## src/rtl/regfile_seq_pkg.sv

```systemverilog
// Shared op-codes, FSM state encoding and default widths for the register-file sequencer.
// Latency: n/a (declarations only).
// Backpressure: n/a.
package regfile_seq_pkg;

  localparam int DEF_DATA_W = 16;
  localparam int DEF_ADDR_W = 3;

  typedef enum logic [1:0] {
    OP_LOAD = 2'b00,
    OP_READ = 2'b01,
    OP_MOVE = 2'b10,
    OP_SWAP = 2'b11
  } op_t;

  typedef enum logic [2:0] {
    IDLE = 3'd0,
    RD1  = 3'd1,
    RD2  = 3'd2,
    WR1  = 3'd3,
    WR2  = 3'd4
  } state_t;

endpackage

```

## src/rtl/regfile_seq_if.sv

```systemverilog
// Command/response handshake plus register-file bus shared by host, sequencer and register file.
// Latency: none (wires only).
// Backpressure: cmdReady from the sequencer gates command acceptance.
interface regfile_seq_if #(
  parameter int DATA_W = regfile_seq_pkg::DEF_DATA_W,
  parameter int ADDR_W = regfile_seq_pkg::DEF_ADDR_W
) ();

  logic              cmdValid;
  logic              cmdReady;
  logic [1:0]        cmdOp;
  logic [ADDR_W-1:0] cmdA;
  logic [ADDR_W-1:0] cmdB;
  logic [DATA_W-1:0] cmdImm;
  logic              rspValid;
  logic [DATA_W-1:0] rspData;
  logic              busy;

  logic [ADDR_W-1:0] addrBus;
  logic [DATA_W-1:0] inBus;
  logic              readMem;
  logic              writeMem;
  logic [DATA_W-1:0] outBus;

  // Host side: issues commands, observes responses.
  modport master (
    output cmdValid, cmdOp, cmdA, cmdB, cmdImm,
    input  cmdReady, rspValid, rspData, busy
  );

  // Sequencer side: accepts commands and drives the register-file bus.
  modport slave (
    input  cmdValid, cmdOp, cmdA, cmdB, cmdImm, outBus,
    output cmdReady, rspValid, rspData, busy,
    output addrBus, inBus, readMem, writeMem
  );

  // Register-file side of the bus.
  modport rf (
    input  addrBus, inBus, readMem, writeMem,
    output outBus
  );

endinterface

```

## src/rtl/regfile_seq.sv

```systemverilog
// Sequencer turning LOAD/READ/MOVE/SWAP commands into register-file read/write cycles.
// Latency: accept-to-idle LOAD 1, READ 1 (+1 cycle rspValid), MOVE 2, SWAP 4 cycles.
// Backpressure: cmdReady high only in IDLE; commands offered while busy are dropped.
module regfile_seq
  import regfile_seq_pkg::*;
#(
  parameter int DATA_W = DEF_DATA_W,
  parameter int ADDR_W = DEF_ADDR_W
) (
  input logic        clk,
  input logic        rst,
  regfile_seq_if.slave sq
);

  state_t            state;
  op_t               opQ;
  logic [ADDR_W-1:0] aQ;
  logic [ADDR_W-1:0] bQ;
  logic [DATA_W-1:0] immQ;
  logic [DATA_W-1:0] tA;
  logic [DATA_W-1:0] tB;
  logic              rspValidQ;
  logic [DATA_W-1:0] rspDataQ;

  logic [ADDR_W-1:0] addrBus;
  logic [DATA_W-1:0] inBus;
  logic              readMem;
  logic              writeReq;

  // Sequencing FSM: latches the command in IDLE and walks the read/write phases.
  always_ff @(posedge clk) begin
    if (rst) begin
      state     <= IDLE;
      opQ       <= OP_LOAD;
      aQ        <= '0;
      bQ        <= '0;
      immQ      <= '0;
      tA        <= '0;
      tB        <= '0;
      rspValidQ <= 1'b0;
      rspDataQ  <= '0;
    end else begin
      rspValidQ <= 1'b0;
      case (state)
        IDLE: begin
          if (sq.cmdValid) begin
            opQ   <= op_t'(sq.cmdOp);
            aQ    <= sq.cmdA;
            bQ    <= sq.cmdB;
            immQ  <= sq.cmdImm;
            state <= (op_t'(sq.cmdOp) == OP_LOAD) ? WR1 : RD1;
          end
        end
        RD1: begin
          case (opQ)
            OP_READ: begin
              rspDataQ  <= sq.outBus;
              rspValidQ <= 1'b1;
              state     <= IDLE;
            end
            OP_MOVE: begin
              tA    <= sq.outBus;
              state <= WR1;
            end
            default: begin
              tA    <= sq.outBus;
              state <= RD2;
            end
          endcase
        end
        RD2: begin
          tB    <= sq.outBus;
          state <= WR1;
        end
        WR1:     state <= (opQ == OP_SWAP) ? WR2 : IDLE;
        WR2:     state <= IDLE;
        default: state <= IDLE;
      endcase
    end
  end

  // Bus decode from registered state and latches only, so cmd* never reaches the bus combinationally.
  always_comb begin
    addrBus  = '0;
    inBus    = '0;
    readMem  = 1'b0;
    writeReq = 1'b0;
    case (state)
      RD1: begin
        addrBus = (opQ == OP_MOVE) ? bQ : aQ;
        readMem = 1'b1;
      end
      RD2: begin
        addrBus = bQ;
        readMem = 1'b1;
      end
      WR1: begin
        addrBus  = aQ;
        writeReq = 1'b1;
        case (opQ)
          OP_LOAD: inBus = immQ;
          OP_SWAP: inBus = tB;
          default: inBus = tA;
        endcase
      end
      WR2: begin
        addrBus  = bQ;
        inBus    = tA;
        writeReq = 1'b1;
      end
      default: ;
    endcase
  end

  // rst suppresses the write on the reset edge itself so an aborted SWAP leaves the file untouched.
  assign sq.writeMem = writeReq & ~rst;
  assign sq.readMem  = readMem;
  assign sq.addrBus  = addrBus;
  assign sq.inBus    = inBus;
  assign sq.cmdReady = (state == IDLE);
  assign sq.busy     = (state != IDLE);
  assign sq.rspValid = rspValidQ;
  assign sq.rspData  = rspDataQ;

endmodule

```

## src/flat_wrapper.sv

```systemverilog
// flat-port wrapper written by rule: the top's interface ports become plain ports
module regfile_seq_flat import regfile_seq_pkg::*;
#(
  parameter int DATA_W = DEF_DATA_W,
  parameter int ADDR_W = DEF_ADDR_W
)
  (clk, rst, sq_cmdValid, sq_cmdOp, sq_cmdA, sq_cmdB, sq_cmdImm, sq_outBus, sq_cmdReady, sq_rspValid, sq_rspData, sq_busy, sq_addrBus, sq_inBus, sq_readMem, sq_writeMem);
  regfile_seq_if #(.DATA_W(DATA_W), .ADDR_W(ADDR_W)) sq_i ();
  input logic clk;
  input logic rst;
  input wire logic [$bits(sq_i.cmdValid)-1:0] sq_cmdValid;
  input wire logic [$bits(sq_i.cmdOp)-1:0] sq_cmdOp;
  input wire logic [$bits(sq_i.cmdA)-1:0] sq_cmdA;
  input wire logic [$bits(sq_i.cmdB)-1:0] sq_cmdB;
  input wire logic [$bits(sq_i.cmdImm)-1:0] sq_cmdImm;
  input wire logic [$bits(sq_i.outBus)-1:0] sq_outBus;
  output wire logic [$bits(sq_i.cmdReady)-1:0] sq_cmdReady;
  output wire logic [$bits(sq_i.rspValid)-1:0] sq_rspValid;
  output wire logic [$bits(sq_i.rspData)-1:0] sq_rspData;
  output wire logic [$bits(sq_i.busy)-1:0] sq_busy;
  output wire logic [$bits(sq_i.addrBus)-1:0] sq_addrBus;
  output wire logic [$bits(sq_i.inBus)-1:0] sq_inBus;
  output wire logic [$bits(sq_i.readMem)-1:0] sq_readMem;
  output wire logic [$bits(sq_i.writeMem)-1:0] sq_writeMem;
  assign sq_i.cmdValid = sq_cmdValid;
  assign sq_i.cmdOp = sq_cmdOp;
  assign sq_i.cmdA = sq_cmdA;
  assign sq_i.cmdB = sq_cmdB;
  assign sq_i.cmdImm = sq_cmdImm;
  assign sq_i.outBus = sq_outBus;
  assign sq_cmdReady = sq_i.cmdReady;
  assign sq_rspValid = sq_i.rspValid;
  assign sq_rspData = sq_i.rspData;
  assign sq_busy = sq_i.busy;
  assign sq_addrBus = sq_i.addrBus;
  assign sq_inBus = sq_i.inBus;
  assign sq_readMem = sq_i.readMem;
  assign sq_writeMem = sq_i.writeMem;
  regfile_seq #(.DATA_W(DATA_W), .ADDR_W(ADDR_W)) u_core (.clk(clk), .rst(rst), .sq(sq_i));
endmodule
```

## config.mk

```make
export PLATFORM = ihp-sg13g2
export DESIGN_NAME = regfile_seq_flat
export DESIGN_NICKNAME = d
export VERILOG_FILES = /design/src/rtl/regfile_seq_pkg.sv /design/src/rtl/regfile_seq_if.sv /design/src/rtl/regfile_seq.sv /design/src/flat_wrapper.sv
export SDC_FILE = /design/constraint.sdc
export NUM_CORES = 1
export LEC_CHECK = 0
export BUFFER_PORTS_ARGS = -buffer_cell sg13g2_buf_2
export CAP_MARGIN = 20
export CORE_AREA = 18 18 110 149
export CTS_CLUSTER_DIAMETER = 60
export DETAILED_ROUTE_END_ITERATION = 16
export DIE_AREA = 0 0 128 167
export PLACE_DENSITY = 0.87
export SKIP_LAST_GASP = 1
export SLEW_MARGIN = 20
export SYNTH_ARGS = -nofsm -noshare
export SYNTH_HDL_FRONTEND = slang
export SYNTH_SLANG_ARGS = --single-unit
```

## constraint.sdc

```tcl
create_clock -name clk -period 2.6 [get_ports clk]
set_input_delay 0.26 -clock clk [delete_from_list [all_inputs] [get_ports clk]]
set_output_delay 0.26 -clock clk [all_outputs]
set_load 0.02 [all_outputs]
```

# Yosys cells after proc, flatten, opt, wreduce, memory -nomap -nowiden

Cells that the tools add are included.

Register bits: 76
Logic and storage cells: 44
Input bits: 43

Reduce and logical (&&, ||, !) cells: 11
Multiplexer cells: 12
Bitwise gates (word level): 4
Equal/unequal tests: 8

Operators with widths:

| kind                                                                  | number |
|---|---|
| 16-bit one-hot mux with 2 select lines                                | 2 |
| 3-bit one-hot mux with 4 select lines                                 | 1 |
| 3-bit 2-to-1 mux                                                      | 3 |
| 3-bit one-hot mux with 3 select lines                                 | 1 |
| 2-bit OR reduction                                                    | 4 |
| 3-bit by 2-bit equality test with 1-bit output, second input constant | 2 |
| 2-bit AND reduction                                                   | 3 |
| 2-bit equality test, second input constant                            | 2 |
| 2-bit zero test                                                       | 2 |
| 2-bit one-hot mux with 2 select lines                                 | 1 |
| 3-bit by 1-bit equality test with 1-bit output, second input constant | 1 |
| 3-bit equality test, second input constant                            | 1 |
| 3-bit zero test                                                       | 1 |
| 1-bit 2-to-1 mux                                                      | 3 |
| 1-bit NOT                                                             | 3 |
| 3-bit nonzero test                                                    | 1 |
| 2-bit by 1-bit equality test with 1-bit output, second input constant | 1 |
| 2-bit 2-to-1 mux                                                      | 1 |
| 2-bit != test, second input constant                                  | 1 |
| 1-bit bitwise AND                                                     | 1 |

# Logic depth before layout (Yosys ltp)

Gate-level depths: netlist of run 1.

Depth in word-level cells: 4
Gate-level depth with buffers: 7
Depth with buffers taken out: 4

# Least setup slack after synthesis of run 1

Ideal clock, no wire load.

Path type: register to output
From: reg u_core.state[0]
To: out sq_inBus[10]
Slack: 1388 ps
Arrival: 952 ps
Path buffers: 3
Required time: 2340 ps
Stages on the path, launching flop included: 8
Path through: dfrbpq_1 > buf_16 > nand3b_1 > buf_4 > nor2_1 > nor2_2 > buf_2 > o21ai_1

Cells in the longest elaborated chain, start to end: 2
Elaborated cells on any way between the ends: 3
Classes of those cells: eq/ne: 2; mux: 1

RTL lines:

| what                                                                                  | RTL line           | RTL |
|---|---|---|
| from (decl)                                                                           | regfile_seq.sv:15  | `state_t state;` |
| from (signal assigned)                                                                | regfile_seq.sv:51  | `state <= (op_t'(sq.cmdOp) == OP_LOAD) ? WR1 : RD1;` |
| from (signal assigned)                                                                | regfile_seq.sv:75  | `WR1: state <= (opQ == OP_SWAP) ? WR2 : IDLE;` |
| 3-bit equality test or 3-bit by 2-bit equality test with 1-bit output (tied branches) | regfile_seq.sv:88  | `case (state)` |
| 16-bit one-hot mux with 2 select lines (*)                                            | regfile_seq.sv:88  |  |
| to (decl)                                                                             | flat_wrapper.sv:22 | `output wire logic [$bits(sq_i.inBus)-1:0] sq_inBus;` |

Every way passes the cells marked *; elsewhere a longest branch is shown, timed or not.

# Final worst setup path of run 1

From: reg u_core.state[0]
To: out sq_inBus[7]

The elaborated chain is that of the path after synthesis.

==> impl_table.tex, run 1 <==
\begin{tabular}{lr}
\hline
Metric & Value \\
\hline
\multicolumn{2}{l}{\textbf{Floorplan}} \\
Tapcells inserted & 0 \\
Starting density of the core & 58.5\% \\
Die extent in y & 167 µm \\
Core Rows & 34 \\
Horiz. Die Dim & 128 µm \\
Placeable core region & 11800 µm² \\
Boundary Pins & 83 \\
Die Area & 21400 µm² \\
\multicolumn{2}{l}{\textbf{Routing}} \\
Post-DRT Antenna Nets & 0 \\
Remaining DRCs & 0 \\
Metal4 wire len & 854 µm \\
Routed wirelength normalized by instance count & 23.0 µm \\
Count of routing violations after the opening detailed-route iteration & 260 \\
Via count normalized by instance count & 5.51 \\
Metal3 layer wire length in the routed design & 4890 µm \\
Post-Route WL & 14100 µm \\
First-pass iteration count of the detailed router & 4 \\
Routed vias & 3384 \\
DR top layer & Metal4 \\
Metal2 layer wirelength in the final routing & 8370 µm \\
\multicolumn{2}{l}{\textbf{Hold path}} \\
Hold crit path type & input pin to flop \\
\multicolumn{2}{l}{\textbf{Logic synthesis}} \\
Most used standard cell by instance count after synthesis & nand2\_1 \\
Top cell type's share of synthesized area & 54.0\% \\
Post-synthesis cell area & 6890 µm² \\
Synthesized instance count & 427 \\
Part of the Yosys area used for sequential elements & 54.0\% \\
Number of distinct library cells after synthesis & 31 \\
Post-synthesis average cell area & 16.1 µm² \\
Top post-synthesis cells by count & nand2\_1, a21oi\_1, dfrbpq\_1, nand2b\_1, inv\_1 \\
Most area-consuming cells after synthesis & dfrbpq\_1, nand2\_1, a21oi\_1, nand2b\_1, buf\_8 \\
Number of storage elements in the synthesis netlist & 76 \\
Ys flop type & dfrbpq\_1 \\
Yosys warning count & 1 \\
Largest area contributor in the synthesized netlist & dfrbpq\_1 \\
\multicolumn{2}{l}{\textbf{Setup path}} \\
Cell depth of the worst flop-to-flop path & 9 \\
CP cell instances & nand3b\_1 > nor3\_2 > buf\_1 > a22oi\_1 > o21ai\_1 > buf\_2 \\
Endpoint kind of the worst setup timing path & primary output \\
Crit Path Category & flop to primary output \\
Worst reg2reg setup slack & 1.08 ns \\
Start point of the critical path & u\_core.state[0]\$\_SDFFE\_PP0P\_ \\
Worst setup endpoint & sq\_inBus[7] \\
Longest individual stage delay on the worst path & 0.32 ns \\
Critical R2R Launch & u\_core.state[1]\$\_SDFFE\_PP0P\_ \\
R2r endpoint & u\_core.sq.rspData[6]\$\_SDFFE\_PP0P\_ \\
Highest fanout seen on the critical path & 8 \\
CP startpoint kind & flop \\
Slowest library cell on the worst path & nor3\_2 \\
Worst path arrival time & 1.69 ns \\
Worst Path Required & 2.34 ns \\
\multicolumn{2}{l}{\textbf{Clocking}} \\
Hold buffers post-CTS & 0 \\
Number of CTS-inserted buffers & 17 \\
Sink Count & 76 \\
Register clock-pin slew on the reported worst setup and hold paths & 0.03 ns \\
CTS tree & done \\
Number of buffers on the longest clock path & 2 \\
Maximum level of the CTS H-tree & 4 \\
Number of buffers inserted to repair setup after CTS & 0 \\
Cts repair resizes & 0 \\
Clock network latency to the later pin of the worst-skew pair & 0.33 ns \\
Buffer cell driving the clock tree root & buf\_4 \\
\multicolumn{2}{l}{\textbf{Outcome}} \\
Violations in the final reports & fanout limit \\
Outcome & finished with violations \\
\multicolumn{2}{l}{\textbf{Global route}} \\
Global route overflow & 0 \\
Overall Global Routing Usage & 9.48\% \\
Initial antenna violation count & 0 \\
Maximum number of pins on one net before global-route repair & 17 \\
Vias in the first global route & 3367 \\
First-pass GRT wire length & 22300 µm \\
\multicolumn{2}{l}{\textbf{Layout}} \\
Final instance area & 8430 µm² \\
Area Overhead vs Synth & 22.2\% \\
Ant. Diodes & 0 \\
Fraction of final layout cells sized beyond drive strength 1 & 17.6\% \\
Count of nets after finishing & 655 \\
Final core utilization & 71.5\% \\
\multicolumn{2}{l}{\textbf{STA}} \\
Number of max-fanout violations in the final report & 1 \\
Tightest hold margin & 0.0932 ns \\
Fmax & 513 MHz \\
Aggregate negative setup slack & 0 ns \\
Final count of pins violating max slew & 0 \\
Slew of the pin with the lowest slew margin & 0.311 ns \\
Final-report hold violation count & 0 \\
Worst Clk Skew & 0.00367 ns \\
Final Critical Period & 1.95 ns \\
Unrepaired setup endpoints after global routing & false \\
Final setup fails & 0 \\
Portion of the clock cycle consumed by the worst path in the final layout & 75.0\% \\
Worst slew margin & 87.6\% \\
Final worst-path setup slack & 0.649 ns \\
\multicolumn{2}{l}{\textbf{Pwr}} \\
Maximum vdd drop & 15.1 mV \\
Ratio of total power to cell area & 321 nW/µm² \\
Leakage power summed over all cells & 249 nW \\
\multicolumn{2}{l}{\textbf{Placement}} \\
Setup slack after placement & 1.01 ns \\
Quantity of I/O buffers inserted on ports & 82 \\
Post-placement cell area & 8010 µm² \\
Post-detailed-placement half-perimeter wirelength & 11600 µm \\
Final weighted congestion in routability-driven placement & 0.508 \\
\multicolumn{2}{l}{\textbf{Run}} \\
Number of max-cap violations & 0 \\
\hline
\end{tabular}
==> cells by family after synthesis <==
group	synth area share, %
and+or+nand+nor	21.4
AOI/OAI and AO/OA	15.7
DFF	54.0
buffers and inverters	8.40
xor gates and xnor gates	0.421
other	0.105
==> cell usage in the layout (no fill, tap or decap), drive strengths merged <==
cell type / Yosys / layout
nand2b: 33 / 33
dfrbpq: 76 / 76
nand4: 2 / 2
nand2: 116 / 116
buf: 31 / 139
a221oi: 1 / 1
tiehi: 1 / 76
and3: 2 / 2
nand3: 1 / 1
a22oi: 18 / 18
nor4: 2 / 2
and4: 1 / 1
xnor2: 2 / 2
or2: 1 / 1
nor2: 9 / 9
inv: 22 / 26
o21ai: 19 / 19
nand3b: 1 / 1
nor3: 4 / 4
a21oi: 77 / 77
and2: 5 / 5
nor2b: 3 / 3
==> registers in the layout (all words and copies together), names as in the netlist <==
signal and count:
u_core.immQ 16, u_core.sq.rspData 16, u_core.tA 16, u_core.tB 16, u_core.aQ 3, u_core.bQ 3, u_core.state 3, u_core.opQ 2
u_core.sq.rspValid 1
==> per-stage QoR <==
step	cells	power, mW
3_3_place_gp	593	1.93
4_1_cts	614	2.71
5_1_grt	614	2.80
3_5_place_dp	593	1.94
6_report	614	2.70
2_1_floorplan	502	1.89
==> power breakdown <==
part | total (mW) | internal (mW) | switching (mW)
Combinational | 0.232 | 0.0884 | 0.144
Clock | 0.775 | 0.468 | 0.307
Sequential | 1.70 | 1.67 | 0.0280
==> area by class of cell <==
class / count / area [µm²]
fill: 576 / 3350
tie: 76 / 552
timing repair buffer: 122 / 1030
sequential: 76 / 3720
clock buffer: 17 / 392
multi-input combinational: 297 / 2590
clock inverter: 4 / 21.8
inverter: 22 / 120
==> worst max-delay path, delay by kind of cell, from the launching register on <==
family	cells	cell delay (ns)
simple gates	2	0.61
buf+inv	2	0.35
flops	1	0.22
compound gates	2	0.17
==> layer usage <==
metal / track usage (%) / vias up
Metal5: 0 / -
Metal4: 0.300 / 0
Metal3: 12.0 / 125
Metal2: 27.3 / 1495
Metal1: - / 1764
==> worst min path at each step <==
stage | cells after the start | to | start | slack (ns)
after CTS | 3 | u_core.immQ[7]$_SDFFE_PP0P_ | sq_cmdImm[7] | 0.08
after floorplan | 2 | u_core.immQ[15]$_SDFFE_PP0P_ | u_core.immQ[15]$_SDFFE_PP0P_ | 0.28
after global routing | 3 | u_core.aQ[1]$_SDFFE_PP0P_ | sq_cmdA[1] | 0.07
final | 2 | u_core.tA[1]$_SDFFE_PP0P_ | rst | 0.09
after detailed placement | 2 | u_core.tB[10]$_SDFFE_PP0P_ | u_core.tB[10]$_SDFFE_PP0P_ | 0.29
after global placement | 2 | u_core.tB[11]$_SDFFE_PP0P_ | u_core.tB[11]$_SDFFE_PP0P_ | 0.29
Note: power is estimated with default switching activity, not from simulation.
==> run 2, diff against run 1 <==
--- a/config.mk
+++ b/config.mk
@@ -5,13 +5,14 @@
 export SDC_FILE = /design/constraint.sdc
 export NUM_CORES = 1
 export LEC_CHECK = 0
+export ABC_AREA = 1
 export BUFFER_PORTS_ARGS = -buffer_cell sg13g2_buf_2
 export CAP_MARGIN = 20
-export CORE_AREA = 18 18 110 149
+export CORE_AREA = 18 18 117 159
 export CTS_CLUSTER_DIAMETER = 60
 export DETAILED_ROUTE_END_ITERATION = 16
-export DIE_AREA = 0 0 128 167
-export PLACE_DENSITY = 0.87
+export DIE_AREA = 0 0 135 177
+export PLACE_DENSITY = 0.8
 export SKIP_LAST_GASP = 1
 export SLEW_MARGIN = 20
 export SYNTH_ARGS = -nofsm -noshare
==> constraint.sdc (replaced) <==
create_clock -name clk -period 1.8 [get_ports clk]
set_input_delay 0.18 -clock clk [delete_from_list [all_inputs] [get_ports clk]]
set_output_delay 0.18 -clock clk [all_outputs]
set_load 0.02 [all_outputs]
==> run 2 against run 1 <==
  * The flow still finishes with violations (fanout limit)
  * Final area rose by 12%
  * Largest cell class unchanged
  * Critical path type unchanged
  * Sequential cell count stayed put
  * Sequential power rose by 49%
  * Clock-buffer cell count unchanged
  * Sequential share of layout area down 4.7 points
==> impl_table.tex, run 2 <==
\begin{tabular}{lr}
\hline
Metric & Value \\
\hline
\multicolumn{2}{l}{\textbf{Setup path}} \\
CP startpoint kind & flop \\
Worst Path Required & 1.62 ns (-0.72 ns) \\
Endpoint kind of the worst setup timing path & primary output \\
Slowest library cell on the worst path & dfrbpq\_1 \\
Crit Path Category & flop to primary output \\
Highest fanout seen on the critical path & 8 (unchanged) \\
CP cell instances & inv\_2 > nand3\_1 > buf\_4 > buf\_1 > buf\_1 > buf\_2 > nor3\_1 > nor2\_1 > nand2\_1 > buf\_2 \\
Worst path arrival time & 1.48 ns (-0.21 ns) \\
Longest individual stage delay on the worst path & 0.25 ns (-0.07 ns) \\
Cell depth of the worst flop-to-flop path & 6 (-3) \\
\multicolumn{2}{l}{\textbf{Placement}} \\
Post-placement cell area & 8640 µm² (+7.9\%) \\
Post-detailed-placement half-perimeter wirelength & 11700 µm (+1.1\%) \\
Final weighted congestion in routability-driven placement & 0.527 (+3.7\%) \\
Quantity of I/O buffers inserted on ports & 82 (unchanged) \\
\multicolumn{2}{l}{\textbf{Logic synthesis}} \\
Most used standard cell by instance count after synthesis & nor2\_1 \\
Ys flop type & dfrbpq\_1 \\
Most area-consuming cells after synthesis & dfrbpq\_1, nor2\_1, nor3\_1, nand2\_1, inv\_1 \\
Post-synthesis average cell area & 14.3 µm² (-12\%) \\
Yosys warning count & 1 (unchanged) \\
Top post-synthesis cells by count & nor2\_1, dfrbpq\_1, nand2\_1, nor3\_1, inv\_1 \\
Synthesized instance count & 520 (+22\%) \\
Part of the Yosys area used for sequential elements & 50.2\% (-3.8 points) \\
Number of storage elements in the synthesis netlist & 76 (unchanged) \\
Combinational family with the most area after synthesis & simple AND/OR/NAND/NOR gates \\
Post-synthesis share of cell area spent on xor and xnor gates & 0\% (-0.42 points) \\
Top cell type's share of synthesized area & 50.2\% (-3.8 points) \\
Share of the synthesized area in compound gates (AO/OA/AOI/OAI) & 4.60\% (-11 points) \\
Largest area contributor in the synthesized netlist & dfrbpq\_1 \\
Number of distinct library cells after synthesis & 22 (-29\%) \\
Post-synthesis cell area & 7420 µm² (+7.6\%) \\
Portion of netlist area occupied by mux cells & 0\% (unchanged) \\
Share of synthesized cell area in and, or, nand and nor gates & 35.2\% (+14 points) \\
\multicolumn{2}{l}{\textbf{Run}} \\
Number of max-cap violations & 0 (unchanged) \\
\multicolumn{2}{l}{\textbf{Pwr}} \\
Maximum vdd drop & 6.50 mV (-57\%) \\
Leakage power summed over all cells & 319 nW (+28\%) \\
Total power consumption of the routed design & 4.88 mW (+81\%) \\
Ratio of total power to cell area & 518 nW/µm² (+61\%) \\
\multicolumn{2}{l}{\textbf{Layout}} \\
Final core utilization & 68.5\% (-3.0 points) \\
Fraction of final layout cells sized beyond drive strength 1 & 20.8\% (+3.2 points) \\
Ant. Diodes & 0 (unchanged) \\
Final instance area & 9430 µm² (+12\%) \\
Number of fill cells & 726 (+26\%) \\
Most common cell after layout, fill and taps aside & nor2\_1 \\
Count of nets after finishing & 756 (+15\%) \\
Storage element area & 3720 µm² (about the same) \\
Commonest non-fill, non-tap cells in the layout & nor2\_1, buf\_2, tiehi \\
Total area of multi-input combinational cells & 2950 µm² (+14\%) \\
Area Overhead vs Synth & 27.2\% \\
\multicolumn{2}{l}{\textbf{STA}} \\
Fmax & 604 MHz \\
Number of max-fanout violations in the final report & 1 (unchanged) \\
Aggregate negative setup slack & 0 ns (unchanged) \\
Worst slew margin & 88.7\% (+1.1 points) \\
Final count of pins violating max slew & 0 (unchanged) \\
Unrepaired setup endpoints after global routing & false \\
Slew of the pin with the lowest slew margin & 0.283 ns (-0.0286 ns) \\
Final setup fails & 0 (unchanged) \\
Final-report hold violation count & 0 (unchanged) \\
Final Critical Period & 1.66 ns \\
Portion of the clock cycle consumed by the worst path in the final layout & 92.0\% \\
Tightest hold margin & 0.0757 ns (-0.0175 ns) \\
Worst Clk Skew & 0.00597 ns (+0.00230 ns) \\
\multicolumn{2}{l}{\textbf{Clocking}} \\
Register clock-pin slew on the reported worst setup and hold paths & 0.03 ns (about the same) \\
Number of CTS-inserted buffers & 17 (unchanged) \\
Sink Count & 76 (unchanged) \\
Number of buffers on the longest clock path & 2 (unchanged) \\
Clock network latency to the later pin of the worst-skew pair & 0.30 ns (-0.03 ns) \\
CTS tree & done \\
Maximum level of the CTS H-tree & 4 (unchanged) \\
Buffer cell driving the clock tree root & buf\_8 \\
\multicolumn{2}{l}{\textbf{Floorplan}} \\
Starting density of the core & 53.9\% (-4.6 points) \\
Horiz. Die Dim & 135 µm (+5.5\%) \\
Core Rows & 37 (+8.8\%) \\
Die Area & 23900 µm² (+12\%) \\
Die extent in y & 177 µm (+6.0\%) \\
Placeable core region & 13800 µm² (+17\%) \\
Boundary Pins & 83 (unchanged) \\
Tapcells inserted & 0 (unchanged) \\
\multicolumn{2}{l}{\textbf{Routing}} \\
Post-DRT Antenna Nets & 0 (unchanged) \\
Routed wirelength normalized by instance count & 20.1 µm (-13\%) \\
Metal4 wire len & 794 µm (-7.0\%) \\
DR top layer & Metal4 \\
First-pass iteration count of the detailed router & 4 (unchanged) \\
Via count normalized by instance count & 5.05 (-8.4\%) \\
Routed vias & 3609 (+6.6\%) \\
Count of routing violations after the opening detailed-route iteration & 244 (-6.2\%) \\
Post-Route WL & 14400 µm (+1.9\%) \\
Remaining DRCs & 0 (unchanged) \\
Metal3 layer wire length in the routed design & 5460 µm (+12\%) \\
Metal2 layer wirelength in the final routing & 8120 µm (-2.9\%) \\
\multicolumn{2}{l}{\textbf{Global route}} \\
Vias in the first global route & 3648 (+8.3\%) \\
Overall Global Routing Usage & 8.71\% (-0.78 points) \\
First-pass GRT wire length & 22900 µm (+2.6\%) \\
Global route overflow & 0 (unchanged) \\
Maximum number of pins on one net before global-route repair & 17 (unchanged) \\
Initial antenna violation count & 0 (unchanged) \\
\multicolumn{2}{l}{\textbf{Outcome}} \\
Outcome & finished with violations \\
Violations in the final reports & fanout limit \\
\multicolumn{2}{l}{\textbf{Hold path}} \\
Instance count along the most critical hold path & 3 (+1) \\
Hold crit path type & input pin to flop \\
\hline
\end{tabular}
run 2: cell count changes in the layout (fill, tap and decap cells not counted), sizes merged, moves of 18 or more:
cell | previous run | this run
inv | 26 | 61
a22oi | 18 | 0
nand3 | 1 | 21
nand2b | 33 | 1
nor3 | 4 | 59
nor2 | 9 | 136
a21oi | 77 | 20
run 2: what timing repair did:
item                                    CTS  global route
resized for setup                         0             2
endpoints found under the setup margin    0             4
setup buffers                             0             1
hold buffers                              0             0
run 2: logic make-up after synthesis:
kind of cell,Yosys count
AOI/OAI and AO/OA,37
buffers and inverters,88
DFF,76
other,1
and+or+nand+nor,318
run 2: layout make-up:
| cell class | instances | area share (%) |
|---|---|---|
| clock buffer | 17 | 7.94 |
| clock inverter | 4 | 0.231 |
| inverter | 57 | 3.50 |
| multi-input combinational | 355 | 31.3 |
| sequential | 76 | 39.5 |
| tie | 76 | 5.85 |
| timing repair buffer | 130 | 11.7 |
run 2: routing by layer:
| layer | up-vias | track usage, % |
|---|---|---|
| Metal4 | 0 | 0.602 |
| Metal3 | 94 | 11.4 |
| Metal5 | - | 0 |
| Metal1 | 1992 | - |
| Metal2 | 1523 | 24.4 |
run 2: worst paths after layout:
check             slack, ns                           to                    startpoint
setup / recovery       0.14                  sq_inBus[1]  u_core.state[2]$_SDFFE_PP0P_
hold / removal         0.08  u_core.immQ[1]$_SDFFE_PP0P_                  sq_cmdImm[1]
setup reg to reg       0.53  u_core.immQ[7]$_SDFFE_PP0P_  u_core.state[0]$_SDFFE_PP0P_
hold reg to reg        0.29    u_core.tB[7]$_SDFFE_PP0P_     u_core.tB[7]$_SDFFE_PP0P_
run 2: power by group:
part           switching [mW]  internal, mW
Sequential             0.0528          2.49
Clock                   0.539          1.33
Combinational           0.307         0.164
run 2: stage by stage:
step                setup WS (ns)  std cells
finish                      0.145        715
global route               0.0526        715
CTS                        0.0609        714
detailed placement          0.383        693
global placement            0.477        693
floorplan                   0.773        595
run 2: critical path: cells and delay by family (launching register included):
kind          cells  cell delay (ns)
buf+inv           6             0.68
simple gates      4             0.27
flops             1             0.25
==> run 3, diff against run 2 <==
--- a/config.mk
+++ b/config.mk
@@ -14,7 +14,7 @@
 export DIE_AREA = 0 0 135 177
 export PLACE_DENSITY = 0.8
 export SKIP_LAST_GASP = 1
-export SLEW_MARGIN = 20
+export SLEW_MARGIN = 40
 export SYNTH_ARGS = -nofsm -noshare
 export SYNTH_HDL_FRONTEND = slang
 export SYNTH_SLANG_ARGS = --single-unit
==> constraint.sdc (replaced) <==
create_clock -name clk -period 1.6 [get_ports clk]
set_input_delay 0.16 -clock clk [delete_from_list [all_inputs] [get_ports clk]]
set_output_delay 0.16 -clock clk [all_outputs]
set_load 0.005 [all_outputs]
==> run 3 against run 2 <==
  * The flow still finishes with violations (fanout limit)
  * Clock power up 13%
  * Combinational power up 7.2%
  * Critical path depth down 1
  * Clock skew about the same
  * Sequential power up 13%
  * Sequential cell count unchanged
  * Critical endpoint unchanged
  * First-iteration DRC count down 16%
  * Wire length down 3.0%
  * Highest routed layer unchanged
  * Final area about the same
==> impl_table.tex, run 3 (synthesis gave the netlist of run 2 again) <==
\begin{tabular}{lr}
\hline
Metric & Value \\
\hline
\multicolumn{2}{l}{\textbf{Routing}} \\
Post-Route WL & 13900 µm (-3.0\%) \\
First-pass iteration count of the detailed router & 4 (unchanged) \\
Remaining DRCs & 0 (unchanged) \\
Post-DRT Antenna Nets & 0 (unchanged) \\
Via count normalized by instance count & 5.05 (about the same) \\
Routed vias & 3610 (+0.028\%) \\
Count of routing violations after the opening detailed-route iteration & 205 (-16\%) \\
Routed wirelength normalized by instance count & 19.5 µm (-3.0\%) \\
\multicolumn{2}{l}{\textbf{Setup path}} \\
Cell depth of the worst flop-to-flop path & 7 (+1) \\
Critical R2R Launch & u\_core.opQ[0]\$\_SDFFE\_PP0P\_ \\
Worst Path Required & 1.44 ns (-0.18 ns) \\
Highest fanout seen on the critical path & 8 (unchanged) \\
Crit Path Category & flop to primary output \\
Worst path arrival time & 1.36 ns (-0.12 ns) \\
CP startpoint kind & flop \\
R2r endpoint & u\_core.sq.rspData[1]\$\_SDFFE\_PP0P\_ \\
Endpoint kind of the worst setup timing path & primary output \\
Worst reg2reg setup slack & 0.36 ns (-0.17 ns) \\
\multicolumn{2}{l}{\textbf{Clocking}} \\
Hold buffers post-CTS & 0 (unchanged) \\
Number of buffers on the longest clock path & 2 (unchanged) \\
Clock network latency to the later pin of the worst-skew pair & 0.29 ns (about the same) \\
Maximum level of the CTS H-tree & 4 (unchanged) \\
Sink Count & 76 (unchanged) \\
CTS tree & done \\
Buffer cell driving the clock tree root & buf\_8 \\
Number of CTS-inserted buffers & 17 (unchanged) \\
Register clock-pin slew on the reported worst setup and hold paths & 0.03 ns (about the same) \\
\multicolumn{2}{l}{\textbf{Floorplan}} \\
Placeable core region & 13800 µm² (unchanged) \\
Horiz. Die Dim & 135 µm (unchanged) \\
Boundary Pins & 83 (unchanged) \\
Tapcells inserted & 0 (unchanged) \\
Core Rows & 37 (unchanged) \\
Die Area & 23900 µm² (unchanged) \\
Die extent in y & 177 µm (unchanged) \\
Starting density of the core & 53.9\% (unchanged) \\
\multicolumn{2}{l}{\textbf{Run}} \\
Number of max-cap violations & 0 (unchanged) \\
\multicolumn{2}{l}{\textbf{Hold path}} \\
Instance count along the most critical hold path & 3 (unchanged) \\
Hold crit path type & input pin to flop \\
Sink of the worst hold path & u\_core.aQ[0]\$\_SDFFE\_PP0P\_ \\
Worst min-delay path startpoint & sq\_cmdA[0] \\
\multicolumn{2}{l}{\textbf{Pwr}} \\
Sequential group share of total power & 52.2\% (+0.2 points) \\
Internal power of the cells & 4.48 mW (+13\%) \\
Net switching component of the power & 0.989 mW (+10\%) \\
Maximum vdd drop & 7.29 mV (+12\%) \\
Leakage power summed over all cells & 322 nW (+0.87\%) \\
Share of total power in the clock network & 38.6\% (+0.2 points) \\
Ratio of total power to cell area & 580 nW/µm² (+12\%) \\
Net Sw Frac & 18.1\% (-0.32 points) \\
Comb pwr share & 9.2\% (-0.4 points) \\
\multicolumn{2}{l}{\textbf{Global route}} \\
Metal4 GRT Util & 0.485\% (-0.12 points) \\
Peak-usage layer in the global routing report & Metal2 \\
Global-route Metal2 utilization & 22.1\% (-2.3 points) \\
Vias in the first global route & 3731 (+2.3\%) \\
Overall Global Routing Usage & 8.36\% (-0.35 points) \\
Initial antenna violation count & 0 (unchanged) \\
Metal3 track demand over resource & 12.0\% (+0.63 points) \\
Global route overflow & 0 (unchanged) \\
First-pass GRT wire length & 22300 µm (-2.5\%) \\
Maximum number of pins on one net before global-route repair & 17 (unchanged) \\
\multicolumn{2}{l}{\textbf{STA}} \\
Worst Clk Skew & 0.00618 ns (+0.000207 ns) \\
Slew of the pin with the lowest slew margin & 0.320 ns (+0.0369 ns) \\
Final count of pins violating max slew & 0 (unchanged) \\
Worst slew margin & 87.2\% (-1.5 points) \\
Final worst-path setup slack & 0.0775 ns (-0.0671 ns) \\
Final-report hold violation count & 0 (unchanged) \\
Final setup fails & 0 (unchanged) \\
Final Critical Period & 1.52 ns \\
Fmax & 657 MHz \\
Aggregate negative setup slack & 0 ns (unchanged) \\
Number of max-fanout violations in the final report & 1 (unchanged) \\
Portion of the clock cycle consumed by the worst path in the final layout & 95.2\% \\
\multicolumn{2}{l}{\textbf{Layout}} \\
Most common cell after layout, fill and taps aside & nor2\_1 \\
Commonest non-fill, non-tap cells in the layout & nor2\_1, buf\_2, tiehi \\
Area Overhead vs Synth & 27.2\% (about the same) \\
Count of nets after finishing & 756 (unchanged) \\
Fraction of final layout cells sized beyond drive strength 1 & 21.1\% (+0.28 points) \\
Ant. Diodes & 0 (unchanged) \\
\multicolumn{2}{l}{\textbf{Outcome}} \\
Outcome & finished with violations \\
Violations in the final reports & fanout limit \\
\multicolumn{2}{l}{\textbf{Placement}} \\
Setup slack after placement & 0.250 ns (-0.134 ns) \\
Final weighted congestion in routability-driven placement & 0.532 (+0.83\%) \\
Quantity of I/O buffers inserted on ports & 82 (unchanged) \\
Post-detailed-placement half-perimeter wirelength & 11300 µm (-4.1\%) \\
\hline
\end{tabular}
==> run 3: changes by cell type in the layout (fill, tap and decap cells not counted) <==
| cell | previous run | this run |
|---|---|---|
| nor3_2 | 0 | 1 |
| nor3_1 | 59 | 58 |
| dfrbpq_1 | 75 | 74 |
| buf_4 | 1 | 0 |
| buf_2 | 84 | 85 |
| dfrbpq_2 | 1 | 2 |
==> run 3: worst max path at each step <==
stage                     slack [ns]                          from      endpoint  depth (start not counted)
after CTS                       0.03  u_core.state[1]$_SDFFE_PP0P_   sq_inBus[1]                          8
final                           0.08  u_core.state[2]$_SDFFE_PP0P_   sq_inBus[1]                          9
after global routing           -0.01  u_core.state[2]$_SDFFE_PP0P_   sq_inBus[9]                          8
after detailed placement        0.25  u_core.state[1]$_SDFFE_PP0P_   sq_inBus[1]                          8
after global placement          0.34  u_core.state[1]$_SDFFE_PP0P_   sq_inBus[4]                          8
after floorplan                 0.64  u_core.state[1]$_SDFFE_PP0P_  sq_inBus[10]                          6
==> run 3: per-layer routing <==
layer   wire length [µm]  part of all wire (%)
Metal2              7870                    56
Metal3              5450                    39
Metal4               623                   4.5
Metal5                 0                     0
==> run 3: final cells by class <==
class                   count  area [µm²]
repair buffers            130        1100
inverters                  57         330
clock inverters             4        21.8
clock buffers              17         749
flip-flops and latches     76        3730
tie cells                  76         552
fillers                   716        4330
multi-input cells         355        2960
==> run 3: metrics by stage <==
| stage | power (mW) | util [%] | cell area [µm²] | std cells | hold WS [ns] |
|---|---|---|---|---|---|
| floorplan | 3.23 | - | 7960 | 595 | 0.269 |
| global placement | 3.35 | 62.8 | 8650 | 693 | 0.280 |
| detailed placement | 3.37 | 62.8 | 8650 | 693 | 0.288 |
| CTS | 5.51 | 68.5 | 9420 | 715 | 0.0367 |
| global route | 5.66 | 68.6 | 9440 | 715 | 0.0413 |
| finish | 5.47 | 68.6 | 9440 | 715 | 0.0530 |
==> run 3: repair_timing <==
item,CTS,global route
gates resized for setup,0,4
cloned,0,0
setup endpoints to repair,6,5
hold endpoints to repair,0,0
pin swaps,1,0
setup buffers,1,0
==> run 3: power groups by stage <==
stage / sequential, mW / combinational (mW) / clock, mW
floorplan: 2.86 / 0.370 / 0
global placement: 2.87 / 0.477 / 0
detailed placement: 2.88 / 0.497 / 0
CTS: 2.86 / 0.503 / 2.15
global route: 2.87 / 0.577 / 2.21
finish: 2.86 / 0.505 / 2.11
==> run 3: critical path, stage by stage (launching register included) <==
cell	delay [ns]
dfrbpq_1	0.22
inv_2	0.06
nand3_1	0.12
buf_2	0.14
buf_1	0.10
buf_2	0.12
nor3_1	0.12
nor2_1	0.07
nand2_1	0.05
buf_2	0.08
